<file path="src/rtl/ccg_sig_harness.sv">
// ============================================================================
// Module   : ccg_sig_harness
// Purpose  : Exhaustive stimulus driver and MISR response compactor for one
//            combinational netlist; reports signature match against exp_sig.
// Revision : 1.0 - initial release
// ============================================================================
`default_nettype none

module ccg_sig_harness #(
    parameter int                N_IN      = 5,
    parameter int                N_OUT     = 10,
    parameter int                MISR_W    = 16,
    parameter logic [MISR_W-1:0] MISR_POLY = 16'h1021,
    parameter logic [MISR_W-1:0] MISR_SEED = 16'hFFFF,
    parameter int                SETTLE    = 1
) (
    input  logic              clk,
    input  logic              rst,
    input  logic              start,
    input  logic [MISR_W-1:0] exp_sig,
    output logic [N_IN-1:0]   x_out,
    input  logic [N_OUT-1:0]  f_in,
    output logic              busy,
    output logic              done,
    output logic              pass,
    output logic [MISR_W-1:0] sig
);

    localparam int                SET_W       = $clog2(SETTLE + 1);
    localparam logic [SET_W-1:0]  SETTLE_LAST = SET_W'(SETTLE - 1);
    localparam logic [N_IN:0]     LAST_PAT    = {1'b0, {N_IN{1'b1}}};

    typedef enum logic [1:0] {
        S_IDLE    = 2'd0,
        S_WAIT    = 2'd1,
        S_CAPTURE = 2'd2,
        S_DONE    = 2'd3
    } state_t;

    state_t              state;
    state_t              next_state;
    logic [N_IN:0]       pat_cnt;
    logic [SET_W-1:0]    settle_cnt;
    logic [MISR_W-1:0]   exp_lat;
    logic [MISR_W-1:0]   sig_next;
    logic                last_pat;
    logic                settle_end;

    // Extra counter bit keeps the last-pattern test a compare, never a wrap.
    assign x_out      = pat_cnt[N_IN-1:0];
    assign last_pat   = (pat_cnt == LAST_PAT);
    assign settle_end = (settle_cnt == SETTLE_LAST);
    assign sig_next   = {sig[MISR_W-2:0], 1'b0}
                      ^ (sig[MISR_W-1] ? MISR_POLY : '0)
                      ^ MISR_W'(f_in);

    always_ff @(posedge clk or posedge rst) begin
        if (rst) begin
            state <= S_IDLE;
        end else begin
            state <= next_state;
        end
    end

    always_comb begin
        next_state = state;
        case (state)
            S_IDLE:    if (start) next_state = S_WAIT;
            S_WAIT:    if (settle_end) next_state = S_CAPTURE;
            S_CAPTURE: next_state = last_pat ? S_DONE : S_WAIT;
            S_DONE:    next_state = S_IDLE;
            default:   next_state = S_IDLE;
        endcase
    end

    always_ff @(posedge clk or posedge rst) begin
        if (rst) begin
            pat_cnt    <= '0;
            settle_cnt <= '0;
            exp_lat    <= '0;
            sig        <= MISR_SEED;
            busy       <= 1'b0;
            done       <= 1'b0;
            pass       <= 1'b0;
        end else begin
            done <= 1'b0;
            case (state)
                S_IDLE: begin
                    if (start) begin
                        exp_lat    <= exp_sig;
                        sig        <= MISR_SEED;
                        pat_cnt    <= '0;
                        settle_cnt <= '0;
                        pass       <= 1'b0;
                        busy       <= 1'b1;
                    end
                end
                S_WAIT: begin
                    if (!settle_end) settle_cnt <= settle_cnt + 1'b1;
                end
                S_CAPTURE: begin
                    sig <= sig_next;
                    if (last_pat) begin
                        // Verdict is registered alongside done so both are valid together.
                        busy <= 1'b0;
                        done <= 1'b1;
                        pass <= (sig_next == exp_lat);
                    end else begin
                        pat_cnt    <= pat_cnt + 1'b1;
                        settle_cnt <= '0;
                    end
                end
                default: ;
            endcase
        end
    end

endmodule

`default_nettype wire

</file>
<file path="config.mk">
export PLATFORM = ihp-sg13g2
export DESIGN_NAME = ccg_sig_harness
export DESIGN_NICKNAME = d
export VERILOG_FILES = /design/src/rtl/ccg_sig_harness.sv
export SDC_FILE = /design/constraint.sdc
export NUM_CORES = 1
export LEC_CHECK = 0
export ABC_AREA = 1
export BUFFER_PORTS_ARGS = -buffer_cell sg13g2_buf_1
export CAP_MARGIN = 15
export CORE_ASPECT_RATIO = 1.25
export CORE_MARGIN = 25
export CORE_UTILIZATION = 30
export CTS_CLUSTER_SIZE = 6
export DETAILED_ROUTE_END_ITERATION = 16
export SLEW_MARGIN = 20
export SYNTH_ARGS = -nofsm -noshare
export SYNTH_HDL_FRONTEND = slang
export SYNTH_SLANG_ARGS = --single-unit
</file>
<file path="constraint.sdc">
create_clock -name clk -period 3.25 [get_ports clk]
set_clock_uncertainty 0.2 [all_clocks]
set_input_delay 0 -clock clk [delete_from_list [all_inputs] [get_ports clk]]
set_output_delay 0 -clock clk [all_outputs]
set_load 0.01 [all_outputs]
</file>
# --- Yosys cells after proc, flatten, opt, wreduce, memory -nomap -nowiden ---
# Index checks and enable logic that the tools add are counted.
totals:
  n_memories: 0
  register_bits: 44
  mem_bits_rw: 0
  out_inout_bits: 24
  elab_cells: 51
  romBits: 0
  latchBits: 0
  input_bits: 29
op_classes:
  addsub: 2
  n_mul: 0
  div: 0
  mux: 21
  bitwise_logic: 2
  shifts: 0
  n_lt_le_gt_ge: 0
  reduce_logical: 9
  n_eq_ne: 9
ops:
  columns: ["op", "n"]
  rows:
  - ["$pmux W16 S2", 1]
  - ["$eq A16 B16 Y1", 1]
  - ["$mux W16", 1]
  - ["$xor A16 B10 Y16", 1]
  - ["$xor A16 B13 Y16", 1]
  - ["$mux W13", 1]
  - ["$mux W6", 2]
  - ["$pmux W6 S2", 1]
  - ["$reduce_and A3 Y1", 3]
  - ["$mux W1", 8]
  - ["$ne A2 B2 Y1 const B", 4]
  - ["$pmux W2 S4", 1]
  - ["$add A6 B1 Y6 const B", 1]
  - ["$eq A6 B5 Y1 const B", 1]
  - ["$mux W2", 3]
  - ["$reduce_and A2 Y1", 3]
  - ["$eq A2 B2 Y1 const B", 2]
  - ["$pmux W1 S2", 2]
  - ["$pmux W1 S3", 1]
  - ["$reduce_bool A3 Y1", 1]
  - ["$eq A2 B1 Y1 const B", 1]
  - ["$logic_not A2 Y1", 1]
  - ["$reduce_bool A2 Y1", 1]
  - ["$add A1 B1 Y1 const B", 1]

# --- Depth between registers and ports, before layout ---
# Gate-level depths: netlist (run 1).
logic_depth:
  depth_word: 6
  ltp_mapped: 10
  depth_no_buf: 10

# --- Least setup slack after synthesis (run 1) ---
# No wires, ideal clock.
synth_path:
  kind: "reg-to-reg"
  startpoint: "register state[1]"
  endpoint: "register pass"
  required_time_ns: 2.932
  slack_ns: 2.148
  arrival_time_ns: 0.784
  stages_incl_launch_ff: 11
  synth_period_minus_slack_ns: 1.102
  path_buffers: 0
  setup_time_ns: 0.118
  path_cell_list: "dfrbpq_1 > inv_4 > nor2_2 > inv_2 > nor2_2 > nand2_2 > nand2_1 > nand2_1 > nor2_1 > nand3_1 > nand2_1"
synth_via:
  elab_chain_len: 3
  elab_cells_between_ends: 7
  classes_between: "3 x eq/ne; 1 x mux; 3 x reduce/logical"
synth_lines:
  columns: ["item", "line", "source"]
  rows:
  - ["from (decl)", "40", "state_t state;"]
  - ["from (signal assigned)", "61", "state <= next_state;"]
  - ["$eq A2 B2 Y1 / $logic_not A2 Y1 (equally long branches)", "87", "case (state)"]
  - ["$ne A2 B2 Y1 (no line) / $reduce_bool A2 Y1 (equally long branches)", null, null]
  - ["$reduce_and A3 Y1 (no line)", null, null]
  - ["to (signal assigned)", "107", "pass <= (sig_next == exp_lat);"]
  - ["to (decl)", "25", "output logic pass,"]
# Several ways; a longest one is shown, not always the timed one.
# A chain may end at the register's enable or synchronous reset.

# --- Worst setup path after layout (run 1) ---
layout_path:
  startpoint: "input port start"
  endpoint: "register sig[9]"
layout_via:
  elab_chain_len: 2
layout_lines:
  columns: ["item", "line", "source"]
  rows:
  - ["from (decl)", "19", "input logic start,"]
  - ["$ne A2 B2 Y1 (no line)", null, null]
  - ["$reduce_and A2 Y1 (no line)", null, null]
  - ["to (signal assigned)", "102", "sig <= sig_next;"]
  - ["to (decl)", "26", "output logic [MISR_W-1:0] sig"]
# No other way between the ends.

==> summary.txt, run 1 <==
Layout
  • Post-layout net count: between 300 and 400
  • Final cell count without fillers: around 350
  • Share of cells above drive strength 1: a little under 5%
  • Layout overhead on the synthesized area: 26.5%
  • Count of inserted antenna diode cells: 0

Drt
  • Routed Antenna Nets: 0
  • Amount of wire on Metal3 after detailed routing: 3420 um
  • Length of routed Metal4 wiring: ~18 um
  • Mean number of vias per cell: ~5.0
  • Via count: between 1500 and 2000
  • Drt drc: 0
  • Iteration-0 DRC count of the detailed router: 92
  • Top routing layer used: Metal4
  • Routed wire length: 7880 um
  • First-pass iteration count of the detailed router: 4
  • Wire length per cell after detailed routing: roughly 22 um
  • Metal2 wire length: between 4000 and 5000 um

Floorplan
  • Initial standard-cell utilization of the core: 30.7%
  • Number of ports placed on the die boundary: 53
  • Area of the die: roughly 0.027 mm2
  • Placeable core region: 0.0126 mm2
  • Number of tapcells: 0
  • Width of the die: around 150 um
  • Row Count: 33
  • Die Y-Extent: about 180 um

Synthesis
  • Netlist Area Pre-Place: between 0.003 and 0.004 mm2
  • Sequential fraction of the synthesis area: a little over half
  • Most common library cells after synthesis: nand2_1, dfrbpq_1, inv_1
  • Mapped Cells: ~250
  • Main synth FF type: dfrbpq_1
  • Average cell area after synthesis: between 15 and 20 um2
  • Number of warnings issued by yosys: 1
  • Yosys top cell area share: 54.6%
  • Cell types occupying the most area after synthesis: dfrbpq_1, nand2_1, xnor2_1, inv_1, nor2_1
  • Net count after synthesis: ~280
  • Library cell occupying the most area in the post-synthesis netlist: dfrbpq_1
  • Number of different library cells in the post-synthesis netlist: 19
  • Total of flip-flops plus latches after synthesis: between 40 and 50
  • Most instantiated library cell after synthesis: nand2_1

GRT
  • Global-route wire length before repair: ~13000 um
  • Global-route usage over all layers: ~4.3%
  • Overflow left after global routing: 0
  • Pin count of the biggest net entering global routing: 9
  • Vias in the first global route: about 1900
  • Antenna violations before repair: 0

Critical path
  • Category of the critical setup timing path: input pin to flip-flop
  • Register-to-register setup slack: 1.89 ns
  • Setup crit end kind: flip-flop
  • FF-to-FF End: sig[9]
  • Startpoint Class: input pin
  • Depth of the worst register-to-register path: 7
  • Maximum fanout encountered on the critical timing path: 8
  • Launching point of the worst reg2reg path: state[1]
  • Critical Path RT: roughly 3.2 ns
  • Arr. time, crit path: roughly 1.3 ns

Min path
  • Hold/Removal Path Class: flip-flop to flip-flop
  • Instance count along the most critical hold path: 2
  • Launch point of the worst hold path: pat_cnt[5]
  • Worst Hold Path EP: pat_cnt[5]

Timing
  • Max-fanout violation count: 0
  • Number of endpoints with negative hold slack in the final report: 0
  • Part of the cycle the worst path needs: about two fifths
  • Final sum of negative setup slack: 0 ns
  • Pins Over Slew Limit: 0
  • Highest achievable clock rate: 734 MHz
  • RSZ-0062 raised after global routing: no
  • Actual transition at the worst max-transition pin: around 0.24 ns
  • Worst-case headroom to the max-slew limit: roughly nine tenths
  • Final setup fails: 0
  • Post-layout min period: roughly 1.4 ns

Pwr
  • Sequential group share of total power: 61.0%
  • Sw Share: 25.0%
  • Internal Pwr Total: 1.06 mW
  • Power density over cell area: about 290 mW/mm2
  • Portion of total power attributed to combinational logic: a little under a quarter
  • Clock network fraction of design power: between 10% and 20%
  • Leakage Power: ~500 nW
  • Net switching power: approximately 0.35 mW
  • Max VDD drop: between 1.5 and 2 mV

Clocking
  • Source-to-sink clock delay at the later pin of the worst-skew pair: 0.23 ns
  • Hold Buf Count CTS: 28
  • Buffer levels on the longest clock path: 2
  • Clock tree root buffer cell: buf_4
  • Clk slew on worst S/H paths: approximately 0.040 ns
  • Post-CTS setup-driven buffer insertion count: 0
  • Resize count post-CTS: 0
  • TritonCTS clock tree: built
  • Clk sinks: 43
  • Number of CTS-inserted buffers: 9
  • Depth of the CTS H-tree: 3

Status
  • Outcome: finished, final reports clean

Placed design
  • Final HPWL from detailed placement: ~6500 um
  • Number of I/O port buffers: 52
  • Inst Count DP: 310
  • Final estimated routing congestion in global placement: 0.495

Flow run
  • Maximum Capacitance Violations: 0
[worst max-delay path: stages]
cell and delay (ns):
dlygate4sd3_1 0.35, buf_1 0.07, inv_1 0.04, a21oi_1 0.20
buf_1 0.23, inv_1 0.16, buf_1 0.14, nand2_1 0.05
o21ai_1 0.04
[power by group through the flow]
stage	Combinational, mW	Clock [mW]	Sequential (mW)
after floorplan	0.203	0	0.861
after global placement	0.309	0	0.876
after detailed placement	0.314	0	0.877
after CTS	0.337	0.235	0.868
after global routing	0.376	0.256	0.876
final	0.325	0.228	0.866
[layout by cell type, fill, tap and decap left out]
cell	synthesis	routed
inv_1	38	43
nand3_1	7	7
nor2b_1	1	1
a21o_1	1	1
inv_4	1	1
nand2_1	59	59
dfrbpq_1	43	43
nor2_2	2	2
o21ai_1	21	21
nor2_1	27	27
inv_2	2	2
buf_4	0	9
dlygate4sd3_1	0	28
xor2_1	1	1
xnor2_1	16	16
a21oi_1	15	15
nand2_2	3	3
buf_1	7	67
mux2_1	5	5
a22oi_1	1	1
[flip-flops by register name, indices dropped and copies added, names as in the netlist]
signal,flops
pat_cnt,6
state,2
busy,1
done,1
exp_lat,16
sig,16
pass,1
[how the worst max path moves through the flow]
stage / to / cells past startpoint / slack (ns) / start
floorplan: busy / 1 / 2.09 / rst
CTS: sig[9] / 7 / 1.88 / state[1]
finish: sig[9] / 9 / 1.89 / start
detailed placement: sig[9] / 7 / 1.89 / state[1]
global route: sig[0] / 7 / 1.79 / state[1]
global placement: sig[1] / 7 / 1.95 / state[1]
[metrics by stage]
| stage | area, um2 | worst slack [ns] | utilization, % | power (mW) | hold slack, ns |
|---|---|---|---|---|---|
| after detailed placement | 4260 | 1.89 | 33.9 | 1.19 | -0.0227 |
| after global routing | 4880 | 1.79 | 38.8 | 1.51 | 0.0912 |
| after CTS | 4880 | 1.88 | 38.8 | 1.44 | 0.0982 |
| after floorplan | 3860 | 2.09 | - | 1.06 | -0.0859 |
| after global placement | 4260 | 1.95 | 33.9 | 1.19 | -0.0236 |
| final | 4880 | 1.89 | 38.8 | 1.42 | 0.0945 |
[final cells by class]
| type | instances | area [um2] |
|---|---|---|
| Clock buffer | 9 | 131 |
| Fill cell | 842 | 7690 |
| Timing Repair Buffer | 95 | 943 |
| Clock inverter | 5 | 27.2 |
| Sequential cell | 43 | 2110 |
| Multi-Input combinational cell | 159 | 1440 |
| Inverter | 41 | 232 |
[logic make-up after synthesis]
family	after synthesis	share of synthesized area, %
compound gates	38	9.08
mux	5	2.35
simple gates	99	19.5
buf+inv	51	8.05
flops	43	54.6
xor+xnor	17	6.40
[layer usage]
layer   global-route usage, %  up-vias
Metal1                      -     1004
Metal2                   10.9      754
Metal3                   6.71        6
Metal4                      0        0
Metal5                      0        -
Note: power is estimated with default switching activity, not from simulation.
==> run 2: changes to the inputs <==
--- a/config.mk
+++ b/config.mk
@@ -5,7 +5,7 @@
 export SDC_FILE = /design/constraint.sdc
 export NUM_CORES = 1
 export LEC_CHECK = 0
-export ABC_AREA = 1
+export ABC_AREA = 0
 export BUFFER_PORTS_ARGS = -buffer_cell sg13g2_buf_1
 export CAP_MARGIN = 15
 export CORE_ASPECT_RATIO = 1.25
==> constraint.sdc (replaced) <==
create_clock -name clk -period 1.4 [get_ports clk]
set_clock_uncertainty 0.2 [all_clocks]
set_input_delay 0 -clock clk [delete_from_list [all_inputs] [get_ports clk]]
set_output_delay 0 -clock clk [all_outputs]
set_load 0.01 [all_outputs]
==> summary.txt, run 2 <==
Status
  • Outcome: finished, final reports clean (unchanged)

Drt
  • Routed wire length: 7580 um (was 7880 um)
  • Drt drc: 0 (unchanged)
  • Amount of wire on Metal3 after detailed routing: 3230 um (was 3420 um)
  • Via count: 1564 (was 1764)
  • Iteration-0 DRC count of the detailed router: 67 (was 92)
  • Routed Antenna Nets: 0 (unchanged)
  • Mean number of vias per cell: 5.21 (was 5.01)
  • Length of routed Metal4 wiring: 120 um (was 18 um)
  • First-pass iteration count of the detailed router: 4 (unchanged)
  • Wire length per cell after detailed routing: 25.3 um (was 22.4 um)
  • Metal2 wire length: 4220 um (was 4440 um)

Clocking
  • Depth of the CTS H-tree: 3 (unchanged)
  • Clock tree root buffer cell: buf_4 (unchanged)
  • TritonCTS clock tree: built (unchanged)
  • Source-to-sink clock delay at the later pin of the worst-skew pair: 0.23 ns (about the same)
  • Number of CTS-inserted buffers: 9 (unchanged)
  • Clk sinks: 43 (unchanged)
  • Buffer levels on the longest clock path: 2 (unchanged)
  • Clk slew on worst S/H paths: 0.05 ns (was 0.04 ns)

Timing
  • Post-layout min period: around 1.4 ns
  • RSZ-0062 raised after global routing: no (unchanged)
  • Final sum of negative setup slack: 0 ns (unchanged)
  • Final setup fails: 0 (unchanged)
  • Highest achievable clock rate: 740 MHz
  • Number of endpoints with negative hold slack in the final report: 0 (unchanged)
  • Worst-case headroom to the max-slew limit: 88.4% (was 90.5%)
  • Part of the cycle the worst path needs: between 90% and 100%
  • Max-fanout violation count: 0 (unchanged)
  • Pins Over Slew Limit: 0 (unchanged)
  • Actual transition at the worst max-transition pin: 0.291 ns (was 0.237 ns)
  • Final hold slack: 0.0874 ns (was 0.0945 ns)

Synthesis
  • Average cell area after synthesis: 19.1 um2 (was 15.2 um2)
  • Most common library cells after synthesis: dfrbpq_1, inv_1, mux2_1, o21ai_1, xor2_1 (was nand2_1, dfrbpq_1, inv_1)
  • Cell types occupying the most area after synthesis: dfrbpq_1, mux2_1, xor2_1, xnor2_1, inv_1 (was dfrbpq_1, nand2_1, xnor2_1, inv_1, nor2_1)
  • Most instantiated library cell after synthesis: dfrbpq_1 (was nand2_1)
  • Number of warnings issued by yosys: 1 (unchanged)
  • Library cell occupying the most area in the post-synthesis netlist: dfrbpq_1 (unchanged)
  • Yosys top cell area share: 57.4% (was 54.6%)
  • Number of different library cells in the post-synthesis netlist: 24 (was 19)
  • Netlist Area Pre-Place: 0.00367 mm2 (was 0.00386 mm2)
  • Main synth FF type: dfrbpq_1 (unchanged)
  • Mapped Cells: 192 (was 253)
  • Net count after synthesis: 221 (was 282)
  • Sequential fraction of the synthesis area: 57.4% (was 54.6%)
  • Total of flip-flops plus latches after synthesis: 43 (unchanged)

GRT
  • Vias in the first global route: 1753 (was 1944)
  • Global-route usage over all layers: 4.28% (was 4.27%)
  • Pin count of the biggest net entering global routing: 9 (unchanged)
  • Overflow left after global routing: 0 (unchanged)
  • Antenna violations before repair: 0 (unchanged)
  • Global-route wire length before repair: 11900 um (was 12500 um)

Layout
  • Design area: 0.00480 mm2 (was 0.00488 mm2)
  • Top library cells by usage in the layout, fill and taps aside: buf_1, dfrbpq_1, inv_1 (was buf_1, nand2_1, inv_1, dfrbpq_1, dlygate4sd3_1)
  • Layout overhead on the synthesized area: 30.7% (was 26.5%)
  • Largest regs: exp_lat x16, sig x16, pat_cnt x6 (unchanged)
  • Count of inserted antenna diode cells: 0 (unchanged)
  • Post-layout net count: 326 (was 378)
  • Final cell count without fillers: 300 (was 352)
  • Share of cells above drive strength 1: 6.00% (was 4.83%)
  • Most frequent standard cell in the layout excluding fill and tap cells: buf_1 (unchanged)

Placed design
  • Number of I/O port buffers: 52 (unchanged)
  • Inst Count DP: 253 (was 310)
  • Final estimated routing congestion in global placement: 0.504 (was 0.495)
  • DP Area: 0.00411 mm2 (was 0.00426 mm2)
  • Final HPWL from detailed placement: 6120 um (was 6510 um)

Pwr
  • Max VDD drop: 5.65 mV (was 1.55 mV)
  • Leakage Power: 469 nW (was 498 nW)
  • Power density over cell area: 904 mW/mm2 (was 291 mW/mm2)

Floorplan
  • Number of ports placed on the die boundary: 53 (unchanged)
  • Placeable core region: 0.0119 mm2 (was 0.0126 mm2)
  • Area of the die: 0.0259 mm2 (was 0.0268 mm2)
  • Width of the die: 149 um (was 151 um)
  • Die Y-Extent: 174 um (was 177 um)
  • Row Count: 32 (was 33)
  • Number of tapcells: 0 (unchanged)
  • Initial standard-cell utilization of the core: 30.9% (was 30.7%)

Min path
  • Hold/Removal Path Class: flip-flop to flip-flop (unchanged)

Critical path
  • Category of the critical setup timing path: flip-flop to flip-flop (was input pin to flip-flop)
  • Startpoint Class: flip-flop (was input pin)
  • Arr. time, crit path: 1.26 ns (was 1.27 ns)
  • Critical Path RT: 1.31 ns (was 3.16 ns)
  • Maximum fanout encountered on the critical timing path: 7 (was 8)
  • Setup crit end kind: flip-flop (unchanged)
  • Register-to-register setup slack: 0.05 ns (was 1.89 ns)

Flow run
  • Maximum Capacitance Violations: 0 (unchanged)
[run 2: timing repair]
action	CTS	global route
hold buffers	31	0
endpoints found under the hold margin	32	0
setup buffers	0	2
gates resized for setup	0	1
setup endpoints to repair	0	7
[run 2: per-stage QoR]
step           utilization [%]  total power, mW  setup slack [ns]
6_report                  40.3             4.34            0.0495
5_1_grt                   40.3             4.63            0.0110
4_1_cts                   40.1             4.38            0.0110
3_5_place_dp              34.6             3.75            0.0453
3_3_place_gp              34.6             3.73            0.0822
2_1_floorplan                -             3.36             0.134
[run 2: cells by family (layout without fill, tap and decap cells)]
group | Yosys count | in the layout | synth area share [%]
XOR/XNOR | 31 | 31 | 12.3
AND/OR/NAND/NOR | 39 | 39 | 9.49
flip-flops | 43 | 43 | 57.4
multiplexers | 16 | 16 | 7.91
buffers and inverters | 40 | 148 | 6.97
AO/OA/AOI/OAI | 23 | 23 | 6.02
[run 2: final timing paths]
check,start,to,depth (start not counted)
max,state[1],exp_lat[7],4
min,pat_cnt[5],pat_cnt[5],2
max reg2reg,state[1],exp_lat[7],4
min reg2reg,pat_cnt[5],pat_cnt[5],2
max in group asynchronous,rst,exp_lat[2],5
min in group asynchronous,rst,exp_lat[9],3
[run 2: routing by layer]
layer	GRT usage [%]	part of all wire (%)
Metal5	0	0
Metal4	0	1.6
Metal3	6.36	43
Metal2	11.2	56
[run 2: critical path: stages (launching register included)]
cell           delay (ns)
dfrbpq_1             0.22
nor3_2               0.12
buf_2                0.14
mux2_1               0.17
dlygate4sd3_1        0.38
[run 2: area by class of cell]
class / instances / area [um2]
Sequential cell: 43 / 2110
Clock buffer: 9 / 131
Timing Repair Buffer: 105 / 1060
Fill cell: 748 / 7100
Multi-Input combinational cell: 109 / 1320
Clock inverter: 5 / 27.2
Inverter: 29 / 160
[run 2: power breakdown]
part / switching [mW] / total [mW] / internal (mW)
combinational: 0.577 / 1.26 / 0.682
clock: 0.283 / 0.530 / 0.247
sequential: 0.235 / 2.55 / 2.31
total: 1.10 / 4.34 / 3.24
==> run 3: changes to the inputs <==
--- a/config.mk
+++ b/config.mk
@@ -7,8 +7,8 @@
 export LEC_CHECK = 0
 export ABC_AREA = 0
 export BUFFER_PORTS_ARGS = -buffer_cell sg13g2_buf_1
-export CAP_MARGIN = 15
-export CORE_ASPECT_RATIO = 1.25
+export CAP_MARGIN = 10
+export CORE_ASPECT_RATIO = 0.5
 export CORE_MARGIN = 25
 export CORE_UTILIZATION = 30
 export CTS_CLUSTER_SIZE = 6
==> summary.txt, run 3 (synthesis gave the netlist of run 2 again) <==
Status
  • Outcome: finished, final reports clean (unchanged)

Floorplan
  • Placeable core region: 0.0118 mm2 (was 0.0119 mm2)
  • Width of the die: 206 um (was 149 um)
  • Initial standard-cell utilization of the core: 31.1% (was 30.9%)
  • Number of tapcells: 0 (unchanged)
  • Area of the die: 0.0265 mm2 (was 0.0259 mm2)
  • Row Count: 20 (was 32)
  • Die Y-Extent: 128 um (was 174 um)
  • Number of ports placed on the die boundary: 53 (unchanged)

Timing
  • Actual transition at the worst max-transition pin: 0.236 ns (was 0.291 ns)
  • Highest achievable clock rate: 744 MHz (was 740 MHz)
  • Pins Over Slew Limit: 0 (unchanged)
  • Post-layout min period: 1.34 ns (was 1.35 ns)
  • Final setup fails: 0 (unchanged)
  • Worst-case headroom to the max-slew limit: 90.6% (was 88.4%)
  • Setup WS post-layout: 0.0561 ns (was 0.0495 ns)
  • Max-fanout violation count: 0 (unchanged)
  • Number of endpoints with negative hold slack in the final report: 0 (unchanged)
  • Part of the cycle the worst path needs: 96.0% (was 96.5%)
  • Final sum of negative setup slack: 0 ns (unchanged)

GRT
  • Pin count of the biggest net entering global routing: 9 (unchanged)
  • Overflow left after global routing: 0 (unchanged)
  • Antenna violations before repair: 0 (unchanged)
  • Global-route usage over all layers: 4.02% (was 4.28%)
  • Vias in the first global route: 1741 (was 1753)
  • Global-route wire length before repair: 11700 um (was 11900 um)

Clocking
  • Buffer levels on the longest clock path: 2 (unchanged)
  • Clk slew on worst S/H paths: 0.03 ns (was 0.05 ns)
  • TritonCTS clock tree: built (unchanged)
  • Number of CTS-inserted buffers: 9 (unchanged)
  • Depth of the CTS H-tree: 3 (unchanged)
  • Clk sinks: 43 (unchanged)
  • Clock tree root buffer cell: buf_8 (was buf_4)
  • Source-to-sink clock delay at the later pin of the worst-skew pair: 0.17 ns (was 0.23 ns)

Drt
  • Routed Antenna Nets: 0 (unchanged)
  • Metal2 wire length: 4850 um (was 4220 um)
  • Via count: 1623 (was 1564)
  • Drt drc: 0 (unchanged)
  • Iteration-0 DRC count of the detailed router: 91 (was 67)
  • Length of routed Metal4 wiring: 163 um (was 120 um)
  • Mean number of vias per cell: 5.43 (was 5.21)
  • First-pass iteration count of the detailed router: 4 (unchanged)
  • Wire length per cell after detailed routing: 25.3 um (about the same)
  • Routed wire length: 7570 um (was 7580 um)
  • Amount of wire on Metal3 after detailed routing: 2560 um (was 3230 um)

Critical path
  • Cell at the slowest stage of the critical path: and4_2 (was dlygate4sd3_1)
  • Cells traversed along the worst timing path: and4_2 > nand4_1 > buf_2 > nand3_1 > xor2_1 > nor2_1 (was nor3_2 > buf_2 > mux2_1 > dlygate4sd3_1)
  • Category of the critical setup timing path: flip-flop to flip-flop (unchanged)
  • Worst Setup SP: pat_cnt[2] (was state[1])
  • Startpoint Class: flip-flop (unchanged)
  • Register-to-register setup slack: 0.06 ns (was 0.05 ns)
  • Maximum fanout encountered on the critical timing path: 4 (was 7)
  • Highest cell delay on the worst timing path: 0.23 ns (was 0.38 ns)
  • Critical Path RT: 1.26 ns (was 1.31 ns)
  • Setup crit end kind: flip-flop (unchanged)
  • Launching point of the worst reg2reg path: pat_cnt[2] (was state[1])
  • Arr. time, crit path: 1.20 ns (was 1.26 ns)

Placed design
  • Pre-CTS setup slack: 0.0787 ns (was 0.0453 ns)
  • Final HPWL from detailed placement: 5790 um (was 6120 um)
  • Final estimated routing congestion in global placement: 0.475 (was 0.504)
  • Number of I/O port buffers: 52 (unchanged)

Pwr
  • Internal Pwr Total: 3.44 mW (was 3.24 mW)
  • Sw Share: 24.9% (was 25.3%)
  • Clock network fraction of design power: 17.4% (was 12.2%)
  • Power density over cell area: 945 mW/mm2 (was 904 mW/mm2)
  • Net switching power: 1.14 mW (was 1.10 mW)
  • Portion of total power attributed to combinational logic: 26.4% (was 29.0%)
  • Leakage Power: 465 nW (was 469 nW)
  • Max VDD drop: 8.65 mV (was 5.65 mV)
  • Sequential group share of total power: 56.2% (was 58.7%)

Layout
  • Top library cells by usage in the layout, fill and taps aside: buf_1, dfrbpq_1, inv_1 (unchanged)
  • Share of cells above drive strength 1: 6.02% (was 6.00%)
  • Count of inserted antenna diode cells: 0 (unchanged)
  • Most frequent standard cell in the layout excluding fill and tap cells: buf_1 (unchanged)
  • Post-layout net count: 325 (was 326)
  • Layout overhead on the synthesized area: 32.1% (was 30.7%)
  • Fill cell total of the finished layout: 716 (was 748)
  • Largest regs: exp_lat x16, sig x16, pat_cnt x6 (unchanged)

Min path
  • Hold/Removal Path Class: flip-flop to flip-flop (unchanged)
  • Launch point of the worst hold path: pat_cnt[5] (unchanged)

Flow run
  • Maximum Capacitance Violations: 0 (unchanged)
[run 3: metrics by stage]
step | hold slack (ns) | std cells | utilization, % | instance area (um2) | total power, mW
floorplan | -0.0708 | 192 | - | 3670 | 3.36
global placement | -0.0108 | 252 | 34.8 | 4110 | 3.71
detailed placement | -0.00767 | 252 | 34.8 | 4110 | 3.73
CTS | 0.0820 | 295 | 40.9 | 4820 | 4.61
global route | 0.0990 | 299 | 41.1 | 4850 | 4.83
finish | 0.0837 | 299 | 41.1 | 4850 | 4.58
[run 3: layout make-up]
cell class                      count  area (um2)  area share (%)
Sequential cell                    43        2110            43.4
Multi-Input combinational cell    109        1310            27.0
Timing Repair Buffer              104        1030            21.3
Clock buffer                        9         212            4.38
Inverter                           29         160            3.29
Clock inverter                      5        27.2           0.561
[run 3: worst paths after layout]
path                              end  depth (start not counted)
min in group asynchronous  exp_lat[8]                          3
max in group asynchronous      sig[1]                          5
max                        pat_cnt[1]                          6
min                        pat_cnt[5]                          2
min reg2reg                pat_cnt[5]                          2
max reg2reg                pat_cnt[1]                          6
[run 3: layer usage]
| metal | share of wire, % | GRT usage (%) |
|---|---|---|
| Metal5 | 0 | 0 |
| Metal4 | 2.2 | 0 |
| Metal3 | 34 | 5.01 |
| Metal2 | 64 | 12.0 |
[run 3: what timing repair did]
action | in CTS | in global routing
hold endpoints to repair | 32 | 0
hold buffers | 29 | 0
setup buffers | 0 | 4
gates resized for setup | 0 | 1
setup endpoints to repair | 0 | 3
[run 3: worst max-delay path, delay by kind of cell (launching register included)]
kind	cells	cell delay (ns)
AND/OR/NAND/NOR	4	0.54
flip-flops	1	0.22
XOR/XNOR	1	0.11
buffers and inverters	1	0.14
[run 3: power by group through the flow]
stage	Sequential, mW	Clock, mW	Combinational, mW
after global routing	2.62	0.862	1.34
after detailed placement	2.59	0	1.15
after floorplan	2.52	0	0.843
after CTS	2.57	0.822	1.22
final	2.57	0.797	1.21
after global placement	2.57	0	1.14
